==> src/rtl/fu_writeback_arbiter_pkg.sv <==
// Shared CPU definitions used by the writeback arbiter: commit bus layout,
// functional-unit identifiers and default sizing.
package fu_writeback_arbiter_pkg;

  localparam int WB_NUM_FU    = 6;
  localparam int WB_NUM_PORTS = 2;

  typedef logic [$clog2(WB_NUM_FU)-1:0] fu_id_t;

  localparam fu_id_t FU_ALU1   = 3'd0;
  localparam fu_id_t FU_ALU2   = 3'd1;
  localparam fu_id_t FU_BRU    = 3'd2;
  localparam fu_id_t FU_MULDIV = 3'd3;
  localparam fu_id_t FU_LSU    = 3'd4;
  localparam fu_id_t FU_CSR    = 3'd5;

  typedef struct packed {
    logic [7:0]  rob_tag;
    logic [4:0]  rd;
    logic        wen;
    logic        exc;
    logic [4:0]  exc_code;
    logic [31:0] pc;
    logic [63:0] wdata;
    logic [11:0] rsvd;
  } execute_to_commit_bus_t;

  localparam int WB_PAYLOAD_W = $bits(execute_to_commit_bus_t);

endpackage

==> src/rtl/fu_writeback_arbiter_wb_port_allocator.sv <==
// Combinational grant network: maps held FU results onto commit ports,
// pairs taking ports 0 and 1 atomically, singles filling lowest port first.
import fu_writeback_arbiter_pkg::*;

module wb_port_allocator #(
  parameter int NUM_FU    = WB_NUM_FU,
  parameter int NUM_PORTS = WB_NUM_PORTS,
  localparam int ID_W     = $clog2(NUM_FU)
) (
  input  logic [NUM_FU-1:0]                 i_slot_v,
  input  logic [NUM_FU-1:0]                 i_slot_pair,
  input  logic [ID_W-1:0]                   i_rr_ptr,
  output logic [NUM_PORTS-1:0][NUM_FU-1:0]  o_port_sel,
  output logic [NUM_FU-1:0]                 o_granted
);

  // NOTE: blocking assignments in always_comb; every output and local gets a
  // default before the loop so no path leaves a value held (no latch).
  always_comb begin
    int next_port;
    int idx;
    o_port_sel = '0;
    o_granted  = '0;
    next_port  = 0;
    idx        = 0;
    for (int k = 0; k < NUM_FU; k++) begin
      idx = int'(i_rr_ptr) + k;
      if (idx >= NUM_FU) idx = idx - NUM_FU;
      if (i_slot_v[idx]) begin
        if (i_slot_pair[idx]) begin
          // A pair needs both low ports untouched; otherwise it sits this cycle out.
          if (next_port == 0 && NUM_PORTS >= 2) begin
            o_port_sel[0][idx] = 1'b1;
            o_port_sel[1][idx] = 1'b1;
            o_granted[idx]     = 1'b1;
            next_port          = 2;
          end
        end else if (next_port < NUM_PORTS) begin
          o_port_sel[next_port][idx] = 1'b1;
          o_granted[idx]             = 1'b1;
          next_port                  = next_port + 1;
        end
      end
    end
  end

endmodule

==> src/rtl/fu_writeback_arbiter.sv <==
// Writeback arbiter: one holding slot per FU, up to NUM_PORTS grants per cycle.
// Define WB_ARB_RR_EN for round-robin priority; default is fixed (FU 0 highest).
import fu_writeback_arbiter_pkg::*;

module fu_writeback_arbiter #(
  parameter int NUM_FU    = WB_NUM_FU,
  parameter int NUM_PORTS = WB_NUM_PORTS,
  parameter int PAYLOAD_W = WB_PAYLOAD_W,
  localparam int ID_W     = $clog2(NUM_FU)
) (
  input  logic                          clk,
  input  logic                          reset,
  input  logic                          i_flush,
  input  logic [NUM_FU-1:0]             i_fu_valid,
  input  logic [NUM_FU-1:0]             i_fu_pair,
  input  logic [NUM_FU*PAYLOAD_W-1:0]   i_fu_payload0,
  input  logic [NUM_FU*PAYLOAD_W-1:0]   i_fu_payload1,
  output logic [NUM_FU-1:0]             o_fu_ready,
  input  logic                          i_commit_allowin,
  output logic [NUM_PORTS-1:0]          o_cm_valid,
  output logic [NUM_PORTS*PAYLOAD_W-1:0] o_cm_payload,
  output logic [NUM_PORTS*ID_W-1:0]     o_cm_fu_id
);

  logic [NUM_FU-1:0]                r_slot_v;
  logic [NUM_FU-1:0]                r_slot_pair;
  logic [PAYLOAD_W-1:0]             r_slot_p0 [NUM_FU];
  logic [PAYLOAD_W-1:0]             r_slot_p1 [NUM_FU];
  logic                             r_hold;
  logic [NUM_FU-1:0]                r_held;

  logic [NUM_FU-1:0]                w_arb_v;
  logic [NUM_PORTS-1:0][NUM_FU-1:0] w_port_sel;
  logic [NUM_FU-1:0]                w_granted;
  logic [NUM_FU-1:0]                w_consume;
  logic [NUM_FU-1:0]                w_accept;
  logic [NUM_FU-1:0]                w_ready;
  logic [ID_W-1:0]                  w_rr_ptr;
  logic [ID_W-1:0]                  w_last_id;
  logic [NUM_PORTS-1:0]             w_cm_valid;
  logic [NUM_PORTS*PAYLOAD_W-1:0]   w_cm_payload;
  logic [NUM_PORTS*ID_W-1:0]        w_cm_fu_id;
  logic                             w_consuming;

  // While commit stalls, only the slots already presented compete, so late
  // arrivals cannot reshuffle the buses commit is looking at.
  assign w_arb_v = r_slot_v & (r_hold ? r_held : {NUM_FU{1'b1}});

  wb_port_allocator #(.NUM_FU(NUM_FU), .NUM_PORTS(NUM_PORTS)) u_alloc (
    .i_slot_v    (w_arb_v),
    .i_slot_pair (r_slot_pair),
    .i_rr_ptr    (w_rr_ptr),
    .o_port_sel  (w_port_sel),
    .o_granted   (w_granted)
  );

  assign w_consuming = i_commit_allowin && !i_flush && !reset && (|w_granted);
  assign w_consume   = w_granted & {NUM_FU{w_consuming}};
  assign w_ready     = {NUM_FU{!reset && !i_flush}} & (~r_slot_v | w_consume);
  assign w_accept    = i_fu_valid & w_ready;
  assign o_fu_ready  = w_ready;

  always_comb begin
    w_cm_valid   = '0;
    w_cm_payload = '0;
    w_cm_fu_id   = '0;
    w_last_id    = '0;
    for (int p = 0; p < NUM_PORTS; p++) begin
      for (int i = 0; i < NUM_FU; i++) begin
        if (w_port_sel[p][i]) begin
          w_cm_valid[p] = 1'b1;
          w_cm_payload[p*PAYLOAD_W +: PAYLOAD_W] |=
            (p == 1 && r_slot_pair[i]) ? r_slot_p1[i] : r_slot_p0[i];
          w_cm_fu_id[p*ID_W +: ID_W] |= ID_W'(i);
          w_last_id = ID_W'(i);
        end
      end
    end
  end

  assign o_cm_valid   = reset ? '0 : w_cm_valid;
  assign o_cm_payload = reset ? '0 : w_cm_payload;
  assign o_cm_fu_id   = reset ? '0 : w_cm_fu_id;

  // NOTE: synchronous active-high reset clears only control state; payload
  // storage is qualified by r_slot_v and is deliberately left unreset.
  always_ff @(posedge clk) begin
    if (reset || i_flush) begin
      r_slot_v <= '0;
      r_hold   <= 1'b0;
      r_held   <= '0;
    end else begin
      for (int i = 0; i < NUM_FU; i++) begin
        if (w_accept[i]) begin
          r_slot_v[i]    <= 1'b1;
          r_slot_pair[i] <= i_fu_pair[i];
        end else if (w_consume[i]) begin
          r_slot_v[i] <= 1'b0;
        end
      end
      r_hold <= (|w_granted) && !i_commit_allowin;
      r_held <= w_granted;
    end
  end

  always_ff @(posedge clk) begin
    for (int i = 0; i < NUM_FU; i++) begin
      if (w_accept[i]) begin
        r_slot_p0[i] <= i_fu_payload0[i*PAYLOAD_W +: PAYLOAD_W];
        r_slot_p1[i] <= i_fu_payload1[i*PAYLOAD_W +: PAYLOAD_W];
      end
    end
  end

`ifdef WB_ARB_RR_EN
  logic [ID_W-1:0] r_rr_ptr;

  always_ff @(posedge clk) begin
    if (reset) begin
      r_rr_ptr <= '0;
    end else if (w_consuming) begin
      r_rr_ptr <= (w_last_id == ID_W'(NUM_FU - 1)) ? '0 : w_last_id + 1'b1;
    end
  end

  assign w_rr_ptr = r_rr_ptr;
`else
  assign w_rr_ptr = '0;
`endif

endmodule

==> config.mk <==
export PLATFORM = asap7
export DESIGN_NAME = fu_writeback_arbiter
export DESIGN_NICKNAME = d
export VERILOG_FILES = /design/src/rtl/fu_writeback_arbiter_pkg.sv /design/src/rtl/fu_writeback_arbiter_wb_port_allocator.sv /design/src/rtl/fu_writeback_arbiter.sv
export SDC_FILE = /design/constraint.sdc
export NUM_CORES = 2
export LEC_CHECK = 0
export ABC_CLOCK_PERIOD_IN_PS = 890
export BUFFER_PORTS_ARGS = -buffer_cell BUFx2_ASAP7_75t_R
export CAP_MARGIN = 10
export CORE_AREA = 0.8 0.8 61 61.2
export CORNER = TC
export CTS_CLUSTER_DIAMETER = 20
export DETAILED_ROUTE_END_ITERATION = 10
export DIE_AREA = 0 0 61.8 62
export GPL_TIMING_DRIVEN = 0
export PLACE_DENSITY = 0.49
export SETUP_SLACK_MARGIN = 30.0
export SLEW_MARGIN = 10
export SYNTH_ARGS = -nofsm -noshare
export SYNTH_HDL_FRONTEND = slang
export SYNTH_SLANG_ARGS = --single-unit
==> constraint.sdc <==
# times in ps, capacitances in fF
create_clock -name clk -period 890 [get_ports clk]
set_clock_uncertainty 20 [all_clocks]
set_input_delay 44.5 -clock clk [delete_from_list [all_inputs] [get_ports clk]]
set_output_delay 44.5 -clock clk [all_outputs]
set_load 0.5 [all_outputs]
==> asap7_excerpts/config.mk <==
# Excerpt of asap7/config.mk
# A value set with ?= is a default, which the design's own settings replace.
export DONT_USE_CELLS          = *x1p*_ASAP7* *xp*_ASAP7*
export DONT_USE_CELLS          += SDF* ICG*
export IO_PLACER_H             ?= M4
export IO_PLACER_V             ?= M5
export MIN_ROUTING_LAYER       ?= M2
export MIN_CLK_ROUTING_LAYER   ?= M4
export MAX_ROUTING_LAYER       ?= M7
==> asap7_excerpts/tech.lef <==
# Excerpt of asap7/lef/asap7_tech_1x_201209.lef
LAYER M2
  TYPE ROUTING ;
  DIRECTION HORIZONTAL ;
  WIDTH 0.018 ;
  PITCH 0.045 0.036 ;
END M2
LAYER M3
  TYPE ROUTING ;
  DIRECTION VERTICAL ;
  PITCH 0.036 ;
  WIDTH 0.018 ;
END M3
LAYER M4
  TYPE ROUTING ;
  DIRECTION HORIZONTAL ;
  PITCH 0.048 ;
  WIDTH 0.024 ;
END M4
LAYER M5
  TYPE ROUTING ;
  DIRECTION VERTICAL ;
  PITCH 0.048 ;
  WIDTH 0.024 ;
END M5
LAYER M6
  TYPE ROUTING ;
  DIRECTION HORIZONTAL ;
  PITCH 0.064 ;
  WIDTH 0.032 ;
END M6
LAYER M7
  TYPE ROUTING ;
  DIRECTION VERTICAL ;
  PITCH 0.064 ;
  WIDTH 0.032 ;
  TYPE ROUTING ;
  DIRECTION VERTICAL ;
END M7
# Excerpt of asap7/lef/asap7sc7p5t_28_R_1x_220121a.lef
SITE asap7sc7p5t
  CLASS CORE ;
  SIZE 0.054 BY 0.270 ;
END asap7sc7p5t
==> asap7_excerpts/setRC.tcl <==
# Excerpt of asap7/setRC.tcl
# Resistance in kohm and capacitance in fF, per um of wire. Final timing uses extracted values instead.
set_layer_rc -layer M2 -resistance 4.62311E-02 -capacitance 1.84542E-01
set_layer_rc -layer M3 -resistance 3.63251E-02 -capacitance 1.53955E-01
set_layer_rc -layer M4 -resistance 2.03083E-02 -capacitance 1.89434E-01
set_layer_rc -layer M5 -resistance 1.93005E-02 -capacitance 1.71593E-01
set_layer_rc -layer M6 -resistance 1.18619E-02 -capacitance 1.76146E-01
set_layer_rc -layer M7 -resistance 1.25311E-02 -capacitance 1.47030E-01
set_wire_rc -signal -resistance 3.23151E-02 -capacitance 1.73323E-01
set_wire_rc -clock -resistance 5.13971E-02 -capacitance 1.44549E-01
==> asap7_excerpts/cells.lib <==
/* An excerpt, not the whole library; the values are those that the flow read. It holds, for a
   selection of cell families, the type with the most total area after synthesis. Some cells of the
   worst setup path after layout are included. Some of that path's arcs have their delay table, with
   only the index points near the path's slews and loads. Where several tables fit an arc's edges,
   the slowest sets its delay; tables that set no delay on this path are left out. All files have
   the units and conditions of the first. Everything else is left out. */
/* asap7/lib/NLDM/asap7sc7p5t_AO_RVT_TT_nldm_211120.lib.gz */
library (asap7sc7p5t_AO_RVT_TT_nldm_211120) {
  delay_model : table_lookup;
  capacitive_load_unit (1,ff);
  leakage_power_unit : "1pW";
  time_unit : "1ps";
  voltage_unit : "1V";
  nom_temperature : 25;
  nom_voltage : 0.7;
  operating_conditions (PVT_0P7V_25C) {
    process : 1;
    temperature : 25;
    voltage : 0.7;
  }
  lu_table_template (delay_template_7x7_x1) {
    variable_1 : input_net_transition;
    variable_2 : total_output_net_capacitance;
  }
  cell (AO21x1_ASAP7_75t_R) {
    area : 0.08748;
    leakage_power () {
      value : 121.333;
    }
    pin (Y) {
      direction : output;
      function : "(A1 * A2) + (B)";
    }
    pin (A1) {
      direction : input;
      capacitance : 0.556025;
      rise_capacitance : 0.556025;
      fall_capacitance : 0.547479;
    }
    pin (A2) {
      direction : input;
      capacitance : 0.57002;
      rise_capacitance : 0.57002;
      fall_capacitance : 0.56961;
    }
    pin (B) {
      direction : input;
      capacitance : 0.570737;
      rise_capacitance : 0.56451;
      fall_capacitance : 0.570737;
    }
  }
  cell (AOI21x1_ASAP7_75t_R) {
    area : 0.11664;
    pin (Y) {
      direction : output;
      function : "(!A1 * !B) + (!A2 * !B)";
      timing () {
        related_pin : "A1";
        timing_sense : negative_unate;
        timing_type : combinational;
        cell_fall (delay_template_7x7_x1) {
          index_1 ("10, 20, 40, 80");
          index_2 ("5.76, 11.52, 23.04");
          values ( \
            "24.0835, 40.409, 73.1227", \
            "27.3657, 43.7184, 76.4218", \
            "34.2292, 50.5157, 82.9706", \
            "45.0458, 64.0724, 96.4819" \
          );
        }
      }
    }
    pin (A1) {
      direction : input;
      capacitance : 1.11252;
      rise_capacitance : 1.09883;
      fall_capacitance : 1.11252;
    }
    pin (A2) {
      direction : input;
      capacitance : 0.963289;
      rise_capacitance : 0.963289;
      fall_capacitance : 0.962465;
    }
    pin (B) {
      direction : input;
      capacitance : 1.13437;
      rise_capacitance : 1.13437;
      fall_capacitance : 1.1324;
    }
  }
}
/* asap7/lib/NLDM/asap7sc7p5t_INVBUF_RVT_TT_nldm_220122.lib.gz */
library (asap7sc7p5t_INVBUF_RVT_TT_nldm_211120) {
  lu_table_template (delay_template_7x7_x1) {
    variable_1 : input_net_transition;
    variable_2 : total_output_net_capacitance;
  }
  cell (BUFx2_ASAP7_75t_R) {
    area : 0.0729;
    leakage_power () {
      value : 136.426;
    }
    pin (Y) {
      direction : output;
      function : "A";
      timing () {
        related_pin : "A";
        timing_sense : positive_unate;
        timing_type : combinational;
        cell_fall (delay_template_7x7_x1) {
          index_1 ("10, 20, 40, 80, 160");
          index_2 ("1.44, 2.88, 5.76, 11.52, 23.04, 46.08");
          values ( \
            "20.1543, 23.2247, 28.4881, 38.1668, 57.0363, 94.5265", \
            "23.8343, 26.8191, 32.0155, 41.7962, 60.6564, 98.2173", \
            "30.2713, 33.4216, 38.7057, 48.4234, 67.1997, 104.667", \
            "39.1506, 42.5447, 48.1008, 57.9234, 76.8625, 114.324", \
            "51.4428, 55.2048, 61.1634, 71.2342, 90.1515, 127.804" \
          );
        }
      }
    }
    pin (A) {
      direction : input;
      capacitance : 0.534279;
      rise_capacitance : 0.534279;
      fall_capacitance : 0.53423;
    }
  }
  cell (INVx2_ASAP7_75t_R) {
    area : 0.05832;
    pin (Y) {
      direction : output;
      function : "!A";
      timing () {
        related_pin : "A";
        timing_sense : negative_unate;
        timing_type : combinational;
        cell_rise (delay_template_7x7_x1) {
          index_1 ("20, 40");
          index_2 ("2.88, 5.76, 11.52");
          values ( \
            "14.8192, 20.7805, 32.1129", \
            "20.0835, 27.8112, 39.6002" \
          );
        }
      }
    }
    pin (A) {
      direction : input;
      capacitance : 1.19281;
      rise_capacitance : 1.19281;
      fall_capacitance : 1.19161;
    }
  }
}
/* asap7/lib/NLDM/asap7sc7p5t_OA_RVT_TT_nldm_211120.lib.gz */
library (asap7sc7p5t_OA_RVT_TT_nldm_211120) {
  lu_table_template (delay_template_7x7_x1) {
    variable_1 : input_net_transition;
    variable_2 : total_output_net_capacitance;
  }
  cell (OA211x2_ASAP7_75t_R) {
    area : 0.11664;
    leakage_power () {
      value : 158.446;
    }
    pin (Y) {
      direction : output;
      function : "(A1 * B * C) + (A2 * B * C)";
      timing () {
        related_pin : "B";
        timing_sense : positive_unate;
        timing_type : combinational;
        when : "(A1 * A2 * C)";
        cell_fall (delay_template_7x7_x1) {
          index_1 ("40, 80, 160");
          index_2 ("1.44, 2.88, 5.76, 11.52");
          values ( \
            "47.7278, 51.6978, 58.1822, 68.9126", \
            "61.6576, 65.7377, 72.195, 82.9658", \
            "82.877, 87.5061, 94.5731, 105.796" \
          );
        }
      }
    }
    pin (A1) {
      direction : input;
      capacitance : 0.488092;
      rise_capacitance : 0.483123;
      fall_capacitance : 0.488092;
    }
    pin (A2) {
      direction : input;
      capacitance : 0.516908;
      rise_capacitance : 0.516651;
      fall_capacitance : 0.516908;
    }
    pin (B) {
      direction : input;
      capacitance : 0.393812;
      rise_capacitance : 0.393812;
      fall_capacitance : 0.387549;
    }
    pin (C) {
      direction : input;
      capacitance : 0.404454;
      rise_capacitance : 0.404454;
      fall_capacitance : 0.395856;
    }
  }
}
/* asap7/lib/NLDM/asap7sc7p5t_SEQ_RVT_TT_nldm_220123.lib */
library (asap7sc7p5t_SEQ_RVT_TT_nldm_220123) {
  lu_table_template (delay_template_7x7) {
    variable_1 : input_net_transition;
    variable_2 : total_output_net_capacitance;
  }
  cell (DFFHQNx1_ASAP7_75t_R) {
    area : 0.2916;
    leakage_power () {
      value : 229.737;
    }
    pin (QN) {
      direction : output;
      function : "IQN";
      timing () {
        related_pin : "CLK";
        timing_sense : non_unate;
        timing_type : rising_edge;
        cell_fall (delay_template_7x7) {
          index_1 ("5, 10, 20");
          index_2 ("0.72, 1.44, 2.88");
          values ( \
            "45.3965, 50.6291, 58.9449", \
            "47.1353, 52.3665, 60.6831", \
            "50.4067, 55.6394, 63.9543" \
          );
        }
      }
    }
    pin (CLK) {
      direction : input;
      capacitance : 0.474736;
      rise_capacitance : 0.474467;
      fall_capacitance : 0.474736;
    }
    pin (D) {
      direction : input;
      capacitance : 0.558822;
      rise_capacitance : 0.558822;
      fall_capacitance : 0.555706;
    }
    ff (IQN,IQNN) {
      clocked_on : "CLK";
      next_state : "!D";
    }
  }
}
/* asap7/lib/NLDM/asap7sc7p5t_SIMPLE_RVT_TT_nldm_211120.lib.gz */
library (asap7sc7p5t_SIMPLE_RVT_TT_nldm_211120) {
  cell (NOR2x1_ASAP7_75t_R) {
    area : 0.08748;
    leakage_power () {
      value : 82.0628;
    }
    pin (Y) {
      direction : output;
      function : "(!A * !B)";
    }
    pin (A) {
      direction : input;
      capacitance : 1.00136;
      rise_capacitance : 0.963743;
      fall_capacitance : 1.00136;
    }
    pin (B) {
      direction : input;
      capacitance : 1.01718;
      rise_capacitance : 1.01718;
      fall_capacitance : 1.01471;
    }
  }
}
Word-level counts from Yosys, hierarchy flattened:

Memories as Yosys holds them, arrays and structs flattened.
Cells that the tools add are included.

* bitwise operators: 22
* mux-type cells: 139
* reduce and logical (&&, ||, !) cells: 32
* add/sub/neg operators: 4
* magnitude comparators: 15

Operator list (count)
* $mux W128: 18
* $or A128 B128 Y128: 10
* $mux W32: 16
* $lt A32 B3 Y1 const B: 8
* $mux W256: 1
* $mux W12: 16
* $logic_not A32 Y1: 5
* $ge A32 B1 Y1 const B: 4
* $add A32 B2 Y32 const B: 3
* $mux W6: 9
* $or A12 B12 Y12: 4
* $mux W1: 40
* $demux W6 S1: 5
* $mux W3: 9
* $mux W5: 5
* $and A6 B6 Y6: 4
* $mux W2: 10
* $mux W4: 5
* $or A7 B12 Y12: 1
* $reduce_and A2 Y1: 6
* $reduce_bool A2 Y1: 6
* $mux W11: 1
* $logic_and A1 B1 Y1: 10
* $mux W10: 1
* 12 further kinds: 15

* register bits: 19
* memories kept: 2
* bits of input ports: 1552
* memory bits (writable): 1536
* word-level logic and storage cells: 228

Memory list
* r_slot_p0: depth 6, width 128, rd ports 6, clocked after memory_dff 0, wr ports 6, line fu_writeback_arbiter.sv:27 `logic [PAYLOAD_W-1:0] r_slot_p0 [NUM_FU];`
* r_slot_p1: depth 6, width 128, rd ports 6, clocked after memory_dff 0, wr ports 6, line fu_writeback_arbiter.sv:28 `logic [PAYLOAD_W-1:0] r_slot_p1 [NUM_FU];`

Longest topological paths before layout:

* depth in word-level cells: 39
* mapped depth: 14

By module:

Synthesis repeated with hierarchy kept, for this count alone.

* cells, all modules: 9426
* area total of the unflattened synthesis: 1171.897 um^2

By module, submodules not included
* fu_writeback_arbiter: times used 1, area an instance 1140.506 um^2, cells an instance 9134
* wb_port_allocator: times used 1, area an instance 31.391 um^2, cells an instance 292

Least setup slack after synthesis:

OpenSTA, ideal clock, no wires.

* path kind: register -> output
* start: register r_hold
* end: output port o_cm_payload[158]
* data arrival time: 380.9 ps
* data required time: 825.5 ps
* stages on the path, launching flop included: 12
* path buffers: 2
* slack: 444.6 ps
* cells stage by stage: DFFHQNx1 > INVx2 > AO21x1 > OA211x2 > OA31x2 > OA211x2 > OA21x2 > OA21x2 > BUFx2 > BUFx2 > OA211x2 > OA21x2

* word-level cells in the longest chain between the ends: 37

RTL lines
* start, declared: line fu_writeback_arbiter.sv:29 `logic r_hold;`
* start signal, assigned: line fu_writeback_arbiter.sv:101 `r_hold <= (|w_granted) && !i_commit_allowin;`
* $mux W6 (*): line fu_writeback_arbiter.sv:47 `assign w_arb_v = r_slot_v & (r_hold ? r_held : {NUM_FU{1'b1}});`
* $and A6 B6 Y6 (*): line fu_writeback_arbiter.sv:47
* branches (longest 24 deep; another with $add A32 B2 Y32)
* $mux W12 (*): line fu_writeback_arbiter_wb_port_allocator.sv:29 `if (i_slot_v[idx]) begin`
* branches (longest 8 deep; another with $mux W128)
* $mux W128 (*): line fu_writeback_arbiter.sv:70 `if (w_port_sel[p][i]) begin`
* $mux W256 (*): line fu_writeback_arbiter.sv:82 `assign o_cm_payload = reset ? '0 : w_cm_payload;`
* end, declared: line fu_writeback_arbiter.sv:21 `output logic [NUM_PORTS*PAYLOAD_W-1:0] o_cm_payload,`

Every way passes the cells marked *.

Final worst setup path:

* start: register r_hold
* end: output port o_cm_payload[206]

The elaborated chain is that of the path after synthesis.

Use of the excerpt's cells after synthesis:

Cells by type
* DFFHQNx1: count 1555, area 453.438 um^2
* NOR2x1: count 1547, area 135.332 um^2
* AO21x1: count 1172, area 102.527 um^2
* BUFx2: count 683, area 49.791 um^2
* OA211x2: count 395, area 46.073 um^2
* AOI21x1: count 14, area 1.633 um^2
* INVx2: count 1, area 0.058 um^2
* types not in the excerpt (29): count 3182, area 335.340 um^2
* total: count 8549, area 1124.191 um^2

Worst setup path after layout, arc by arc:

Loads are pin plus wire capacitance. Wire resistance can move a delay away from a plain table lookup.

* path kind: register -> output
* launch clock arrival: 122.1 ps

Arcs
* DFFHQNx1: timing arc CLK->QN, edge in and out rise->fall, input wire delay 0.0 ps, input slew 15.7 ps, load 1.85 fF, arc delay 56.5 ps, output arrival 178.7 ps
* INVx2: timing arc A->Y, edge in and out fall->rise, input wire delay 0.1 ps, input slew 28.3 ps, load 6.05 fF, arc delay 24.0 ps, output arrival 202.8 ps
* AOI21x1: timing arc A1->Y, edge in and out rise->fall, input wire delay 0.6 ps, input slew 32.5 ps, load 13.09 fF, arc delay 51.0 ps, output arrival 254.3 ps
* OA211x2: timing arc B->Y, edge in and out fall->fall, input wire delay 2.1 ps, input slew 92.5 ps, load 4.45 fF, arc delay 72.1 ps, output arrival 328.5 ps
* OA31x2: timing arc A2->Y, edge in and out fall->fall, input wire delay 1.5 ps, input slew 29.1 ps, load 2.94 fF, arc delay 32.9 ps, output arrival 363.0 ps
* OA211x2: timing arc A1->Y, edge in and out fall->fall, input wire delay 0.5 ps, input slew 19.0 ps, load 0.67 fF, arc delay 32.9 ps, output arrival 396.4 ps
* OA21x2: timing arc A1->Y, edge in and out fall->fall, input wire delay 0.1 ps, input slew 12.8 ps, load 0.83 fF, arc delay 24.3 ps, output arrival 420.8 ps
* OA21x2: timing arc A1->Y, edge in and out fall->fall, input wire delay 0.1 ps, input slew 9.1 ps, load 9.66 fF, arc delay 39.0 ps, output arrival 459.9 ps
* BUFx2: timing arc A->Y, edge in and out fall->fall, input wire delay 4.4 ps, input slew 44.4 ps, load 26.11 fF, arc delay 66.2 ps, output arrival 530.5 ps
* BUFx2: timing arc A->Y, edge in and out fall->fall, input wire delay 16.3 ps, input slew 113.5 ps, load 9.84 fF, arc delay 57.4 ps, output arrival 604.2 ps
* OA211x2: timing arc B->Y, edge in and out fall->fall, input wire delay 1.1 ps, input slew 45.3 ps, load 1.21 fF, arc delay 48.9 ps, output arrival 654.2 ps
* OA21x2: timing arc A2->Y, edge in and out fall->fall, input wire delay 0.2 ps, input slew 14.5 ps, load 2.05 fF, arc delay 27.8 ps, output arrival 682.1 ps
* BUFx2: timing arc A->Y, edge in and out fall->fall, input wire delay 0.6 ps, input slew 13.9 ps, load 2.90 fF, arc delay 24.3 ps, output arrival 707.0 ps

* data arrival time: 708.0 ps
* data required time: 825.5 ps
* slack: 117.5 ps

==> flow_summary.html <==
<table>
<tr><th>Metric</th><th>Value</th></tr>
<tr><th colspan="2">Status</th></tr>
<tr><td>Result of the run</td><td>finished, violations left</td></tr>
<tr><td>Failing checks</td><td>hold timing</td></tr>
<tr><th colspan="2">Clock tree</th></tr>
<tr><td>Clock latency on the worst-skew pair</td><td>125 ps</td></tr>
<tr><td>CTS Hold Bufs</td><td>between 2,000 and 2,500</td></tr>
<tr><td>Root buf cell</td><td>BUFx16f_ASAP7_75t_R</td></tr>
<tr><td>Clock buffer depth</td><td>4</td></tr>
<tr><td>Post-CTS repair timing setup buffer count</td><td>0</td></tr>
<tr><td>CTS H-Tree Depth</td><td>3</td></tr>
<tr><td>Clock sink count</td><td>~1,600</td></tr>
<tr><td>CTS tree</td><td>built</td></tr>
<tr><td>Post-cts repair resize count</td><td>0</td></tr>
<tr><td>Clock-pin slew of the registers on the worst-case setup and hold paths</td><td>25 ps</td></tr>
<tr><td>Number of clock buffers inserted by TritonCTS</td><td>between 90 and 100</td></tr>
<tr><th colspan="2">STA</th></tr>
<tr><td>Smallest setup slack after layout</td><td>roughly 120 ps</td></tr>
<tr><td>Final-layout worst hold slack</td><td>-35.46 ps</td></tr>
<tr><td>Hold violation count in the final report</td><td>1,501</td></tr>
<tr><td>Fin crit period</td><td>772.5 ps</td></tr>
<tr><td>Setup repair after global routing missed its margin</td><td>false</td></tr>
<tr><td>Total negative setup slack</td><td>0 ps</td></tr>
<tr><td>Number of setup violations in the final report</td><td>0</td></tr>
<tr><td>Peak clock frequency supported by timing</td><td>about 1300 MHz</td></tr>
<tr><td>Final max-slew violation count</td><td>0</td></tr>
<tr><td>Least-Margin Pin Slew</td><td>197.0 ps</td></tr>
<tr><td>Tcrit/Tclk final</td><td>about 87%</td></tr>
<tr><td>Remaining max-slew budget at the tightest pin</td><td>38.42%</td></tr>
<tr><th colspan="2">GRT</th></tr>
<tr><td>Total gr overflow</td><td>0</td></tr>
<tr><td>Total track usage</td><td>approximately 17%</td></tr>
<tr><td>Pin count of the biggest net entering global routing</td><td>25</td></tr>
<tr><td>Global-route wire length before repair</td><td>about 75,000 um</td></tr>
<tr><td>Vias in the first global route</td><td>about 96,000</td></tr>
<tr><th colspan="2">Critical path</th></tr>
<tr><td>R2R depth</td><td>13</td></tr>
<tr><td>Capturing element type of the critical path</td><td>output port</td></tr>
<tr><td>Required time of the critical path</td><td>around 830 ps</td></tr>
<tr><td>Arrival time of data at the critical path endpoint</td><td>between 700 and 800 ps</td></tr>
<tr><td>Critical-path maximum fanout</td><td>10</td></tr>
<tr><td>Crit path launch type</td><td>flip-flop</td></tr>
<tr><td>Critical Setup Path Class</td><td>flip-flop to output port</td></tr>
<tr><th colspan="2">Synth</th></tr>
<tr><td>Adder-cell share of the synthesized area</td><td>0%</td></tr>
<tr><td>Share of synthesized registers carrying an async set or reset</td><td>0%</td></tr>
<tr><td>Number of cells produced by synthesis</td><td>roughly 8,500</td></tr>
<tr><td>Distinct cell type count of the synthesized netlist</td><td>36</td></tr>
<tr><td>Post-synthesis simple-gate area fraction</td><td>19.54%</td></tr>
<tr><td>Synthesized Nets</td><td>about 10,000</td></tr>
<tr><td>Main combinational cell family by area after synthesis</td><td>compound AO/OA/AOI/OAI gates</td></tr>
<tr><td>Compound-cell area share of the yosys netlist</td><td>32.09%</td></tr>
<tr><td>Count of synthesis-stage warnings from yosys</td><td>1</td></tr>
<tr><td>Seq cells post-synth</td><td>between 1,500 and 2,000</td></tr>
<tr><td>Portion of the post-synthesis area used by sequential elements</td><td>between 40% and 50%</td></tr>
<tr><td>Post-synthesis instance area</td><td>between 1000 and 1500 um2</td></tr>
<tr><td>Fraction of synthesized cell area in xor and xnor cells</td><td>less than 1%</td></tr>
<tr><td>Avg Synthesized Cell Area</td><td>0.1315 um2</td></tr>
<tr><td>Commonest register cell after synthesis</td><td>DFFHQNx1_ASAP7_75t_R</td></tr>
<tr><th colspan="2">Hold path</th></tr>
<tr><td>Depth of the worst hold-timing path</td><td>5</td></tr>
<tr><td>Worst hold-check path type</td><td>input pin to flip-flop</td></tr>
<tr><th colspan="2">Pwr</th></tr>
<tr><td>Sw power</td><td>0.002381 W</td></tr>
<tr><td>Logic pwr share</td><td>32.6%</td></tr>
<tr><td>Internal Pwr Total</td><td>0.005498 W</td></tr>
<tr><td>Static leakage</td><td>between 1000 and 1500 nW</td></tr>
<tr><td>Part of the total power dissipated in the clock network</td><td>roughly 28%</td></tr>
<tr><td>Worst vdd rail ir drop</td><td>2.855 mV</td></tr>
<tr><td>Pwr per Cell Area</td><td>between 4000 and 5000 nW/um2</td></tr>
<tr><td>Portion of total power attributed to sequential cells</td><td>39.4%</td></tr>
<tr><td>Sw frac</td><td>around 30%</td></tr>
<tr><th colspan="2">Placement</th></tr>
<tr><td>Placer congestion estimate</td><td>around 0.66</td></tr>
<tr><td>Final HPWL DP</td><td>47,040 um</td></tr>
<tr><td>Number of buffers inserted by port buffering</td><td>~1,800</td></tr>
<tr><td>Cell Area, Placed</td><td>between 1000 and 1500 um2</td></tr>
<tr><td>Post-Place Worst Slack</td><td>250.8 ps</td></tr>
<tr><th colspan="2">Final layout</th></tr>
<tr><td>Synth-to-layout area growth</td><td>50.71%</td></tr>
<tr><td>Net count, final</td><td>~17,000</td></tr>
<tr><td>Design area</td><td>around 1700 um2</td></tr>
<tr><td>Combined area of the multi-input logic cells</td><td>about 580 um2</td></tr>
<tr><td>Antenna diode instance count</td><td>0</td></tr>
<tr><td>Number of filler instances in the final layout</td><td>about 20,000</td></tr>
<tr><td>Fin util</td><td>46.78%</td></tr>
<tr><td>Share of post-route cells with drive strength above 1</td><td>between 50% and 60%</td></tr>
<tr><td>Register area</td><td>453.4 um2</td></tr>
<tr><th colspan="2">Drt</th></tr>
<tr><td>Routed WL</td><td>60,020 um</td></tr>
<tr><td>Avg Vias per Cell</td><td>between 7 and 8</td></tr>
<tr><td>DRC violation count after routing</td><td>0</td></tr>
<tr><td>Via count</td><td>~120k</td></tr>
<tr><td>Number of nets with antenna violations after detailed routing</td><td>0</td></tr>
<tr><td>Sum of M3 wire segment lengths after detailed routing</td><td>between 20,000 and 30,000 um</td></tr>
<tr><td>Wl on M2</td><td>21,420 um</td></tr>
<tr><td>Drt wl/cell</td><td>roughly 3.7 um</td></tr>
<tr><td>Violation count after the first detailed-routing iteration</td><td>approximately 2,400</td></tr>
<tr><td>First-pass detailed-route iteration total</td><td>6</td></tr>
<tr><td>Total length of routed M4 wires</td><td>approximately 8500 um</td></tr>
<tr><th colspan="2">Floorplanning</th></tr>
<tr><td>Number of placement rows</td><td>223</td></tr>
<tr><td>Core footprint</td><td>~3600 um2</td></tr>
<tr><td>Initial Utilization</td><td>roughly 31%</td></tr>
<tr><td>Boundary Pins</td><td>1,822</td></tr>
<tr><td>Die extent in x</td><td>61.80 um</td></tr>
<tr><td>Die ar.</td><td>between 3000 and 4000 um2</td></tr>
<tr><td>Vertical die dimension</td><td>62 um</td></tr>
<tr><th colspan="2">Flow run</th></tr>
<tr><td>Number of violations of the max-capacitance limit</td><td>0</td></tr>
</table>
-- layout make-up --
class | instances | area share (%)
Clock inverter | 34 | 0.3218
Buffer | 818 | 3.965
Inverter | 525 | 1.356
Sequential cell | 1555 | 26.76
Multi-Input combinational cell | 5651 | 34.27
Tap cell | 671 | 1.155
Timing Repair Buffer | 6759 | 29.08
Clock buffer | 142 | 3.088
-- flip-flops by register name, summed over array words and instances, names as in the netlist --
name,flops
r_slot_p0,768
r_slot_p1,768
r_held,6
r_slot_pair,6
r_slot_v,6
r_hold,1
-- metrics by stage --
step,power (W),instances
2_1_floorplan,0.004466,8549
3_3_place_gp,0.004988,11040
3_5_place_dp,0.004994,11040
4_1_cts,0.007440,13460
5_1_grt,0.008033,16160
6_report,0.007881,16160
-- worst paths after layout --
path | from | endpoint | slack, ps
worst max-delay path | r_hold | o_cm_payload[206] | 118
worst min-delay path | i_fu_payload1[406] | r_slot_p1[3][22] | -35
worst max register to register | r_hold | r_slot_p0[5][85] | 280
worst min register to register | r_slot_p1[5][96] | r_slot_p1[5][96] | 50
-- worst max-delay path: stages, from the launching register on --
cell                  delay, ps
DFFHQNx1_ASAP7_75t_R         57
INVx2_ASAP7_75t_R            24
AOI21x1_ASAP7_75t_R          51
OA211x2_ASAP7_75t_R          72
OA31x2_ASAP7_75t_R           33
OA211x2_ASAP7_75t_R          33
OA21x2_ASAP7_75t_R           24
OA21x2_ASAP7_75t_R           39
BUFx2_ASAP7_75t_R            66
BUFx2_ASAP7_75t_R            57
OA211x2_ASAP7_75t_R          49
OA21x2_ASAP7_75t_R           28
BUFx2_ASAP7_75t_R            24
-- cells in the mapped netlist, types with 147 or more instances --
cell type | instances | area share, %
AND2x2_ASAP7_75t_R | 147 | 1.1
AO21x1_ASAP7_75t_R | 1172 | 9.1
AO22x1_ASAP7_75t_R | 514 | 6.0
BUFx2_ASAP7_75t_R | 683 | 4.4
DFFHQNx1_ASAP7_75t_R | 1555 | 40
INVx1_ASAP7_75t_R | 524 | 2.0
NAND2x1_ASAP7_75t_R | 522 | 4.1
NOR2x1_ASAP7_75t_R | 1547 | 12
OA211x2_ASAP7_75t_R | 395 | 4.1
OAI21x1_ASAP7_75t_R | 258 | 2.7
OAI22x1_ASAP7_75t_R | 258 | 3.3
OR2x2_ASAP7_75t_R | 265 | 2.1
-- logic make-up (layout without fill, tap and decap cells) --
kind of cell | after synthesis | count (layout)
AOI/OAI and AO/OA | 3143 | 3143
xor gates and xnor gates | 1 | 1
buffers and inverters | 1343 | 8278
DFF | 1555 | 1555
and+or+nand+nor | 2507 | 2507
-- power by group through the flow --
| stage | clock network (W) | registers, W | logic (W) |
|---|---|---|---|
| CTS | 0.00219 | 0.00310 | 0.00215 |
| floorplan | 0 | 0.00309 | 0.00137 |
| finish | 0.00221 | 0.00310 | 0.00257 |
| detailed placement | 0 | 0.00316 | 0.00184 |
| global route | 0.00226 | 0.00312 | 0.00266 |
| global placement | 0 | 0.00316 | 0.00183 |
-- layout by cell type (no fill, tap or decap), types with 15 or more instances in the layout --
master | netlist | final
INVx1_ASAP7_75t_R | 524 | 524
AO222x2_ASAP7_75t_R | 128 | 128
BUFx2_ASAP7_75t_R | 683 | 7450
AO21x1_ASAP7_75t_R | 1172 | 1172
AO22x1_ASAP7_75t_R | 514 | 514
AO221x1_ASAP7_75t_R | 128 | 128
BUFx24_ASAP7_75t_R | 0 | 103
DFFHQNx1_ASAP7_75t_R | 1555 | 1555
BUFx3_ASAP7_75t_R | 81 | 81
BUFx12f_ASAP7_75t_R | 26 | 26
NOR2x1_ASAP7_75t_R | 1547 | 1547
BUFx4f_ASAP7_75t_R | 21 | 29
OAI22x1_ASAP7_75t_R | 258 | 258
OAI21x1_ASAP7_75t_R | 258 | 258
OA21x2_ASAP7_75t_R | 140 | 140
AND2x2_ASAP7_75t_R | 147 | 147
OR2x2_ASAP7_75t_R | 265 | 265
NAND2x1_ASAP7_75t_R | 522 | 522
OA211x2_ASAP7_75t_R | 395 | 395
OA33x2_ASAP7_75t_R | 128 | 128
AND3x1_ASAP7_75t_R | 15 | 15
-- per-layer routing --
layer	vias up	global-route usage, %	share of wire (%)
M1	43460	-	-
M7	-	0	0.052
M3	10890	31.90	45
M6	11	0.3907	0.15
M5	39	6.957	5.5
M4	1806	8.941	14
M2	67760	38.19	36
(Power assumes the default switching activity.)
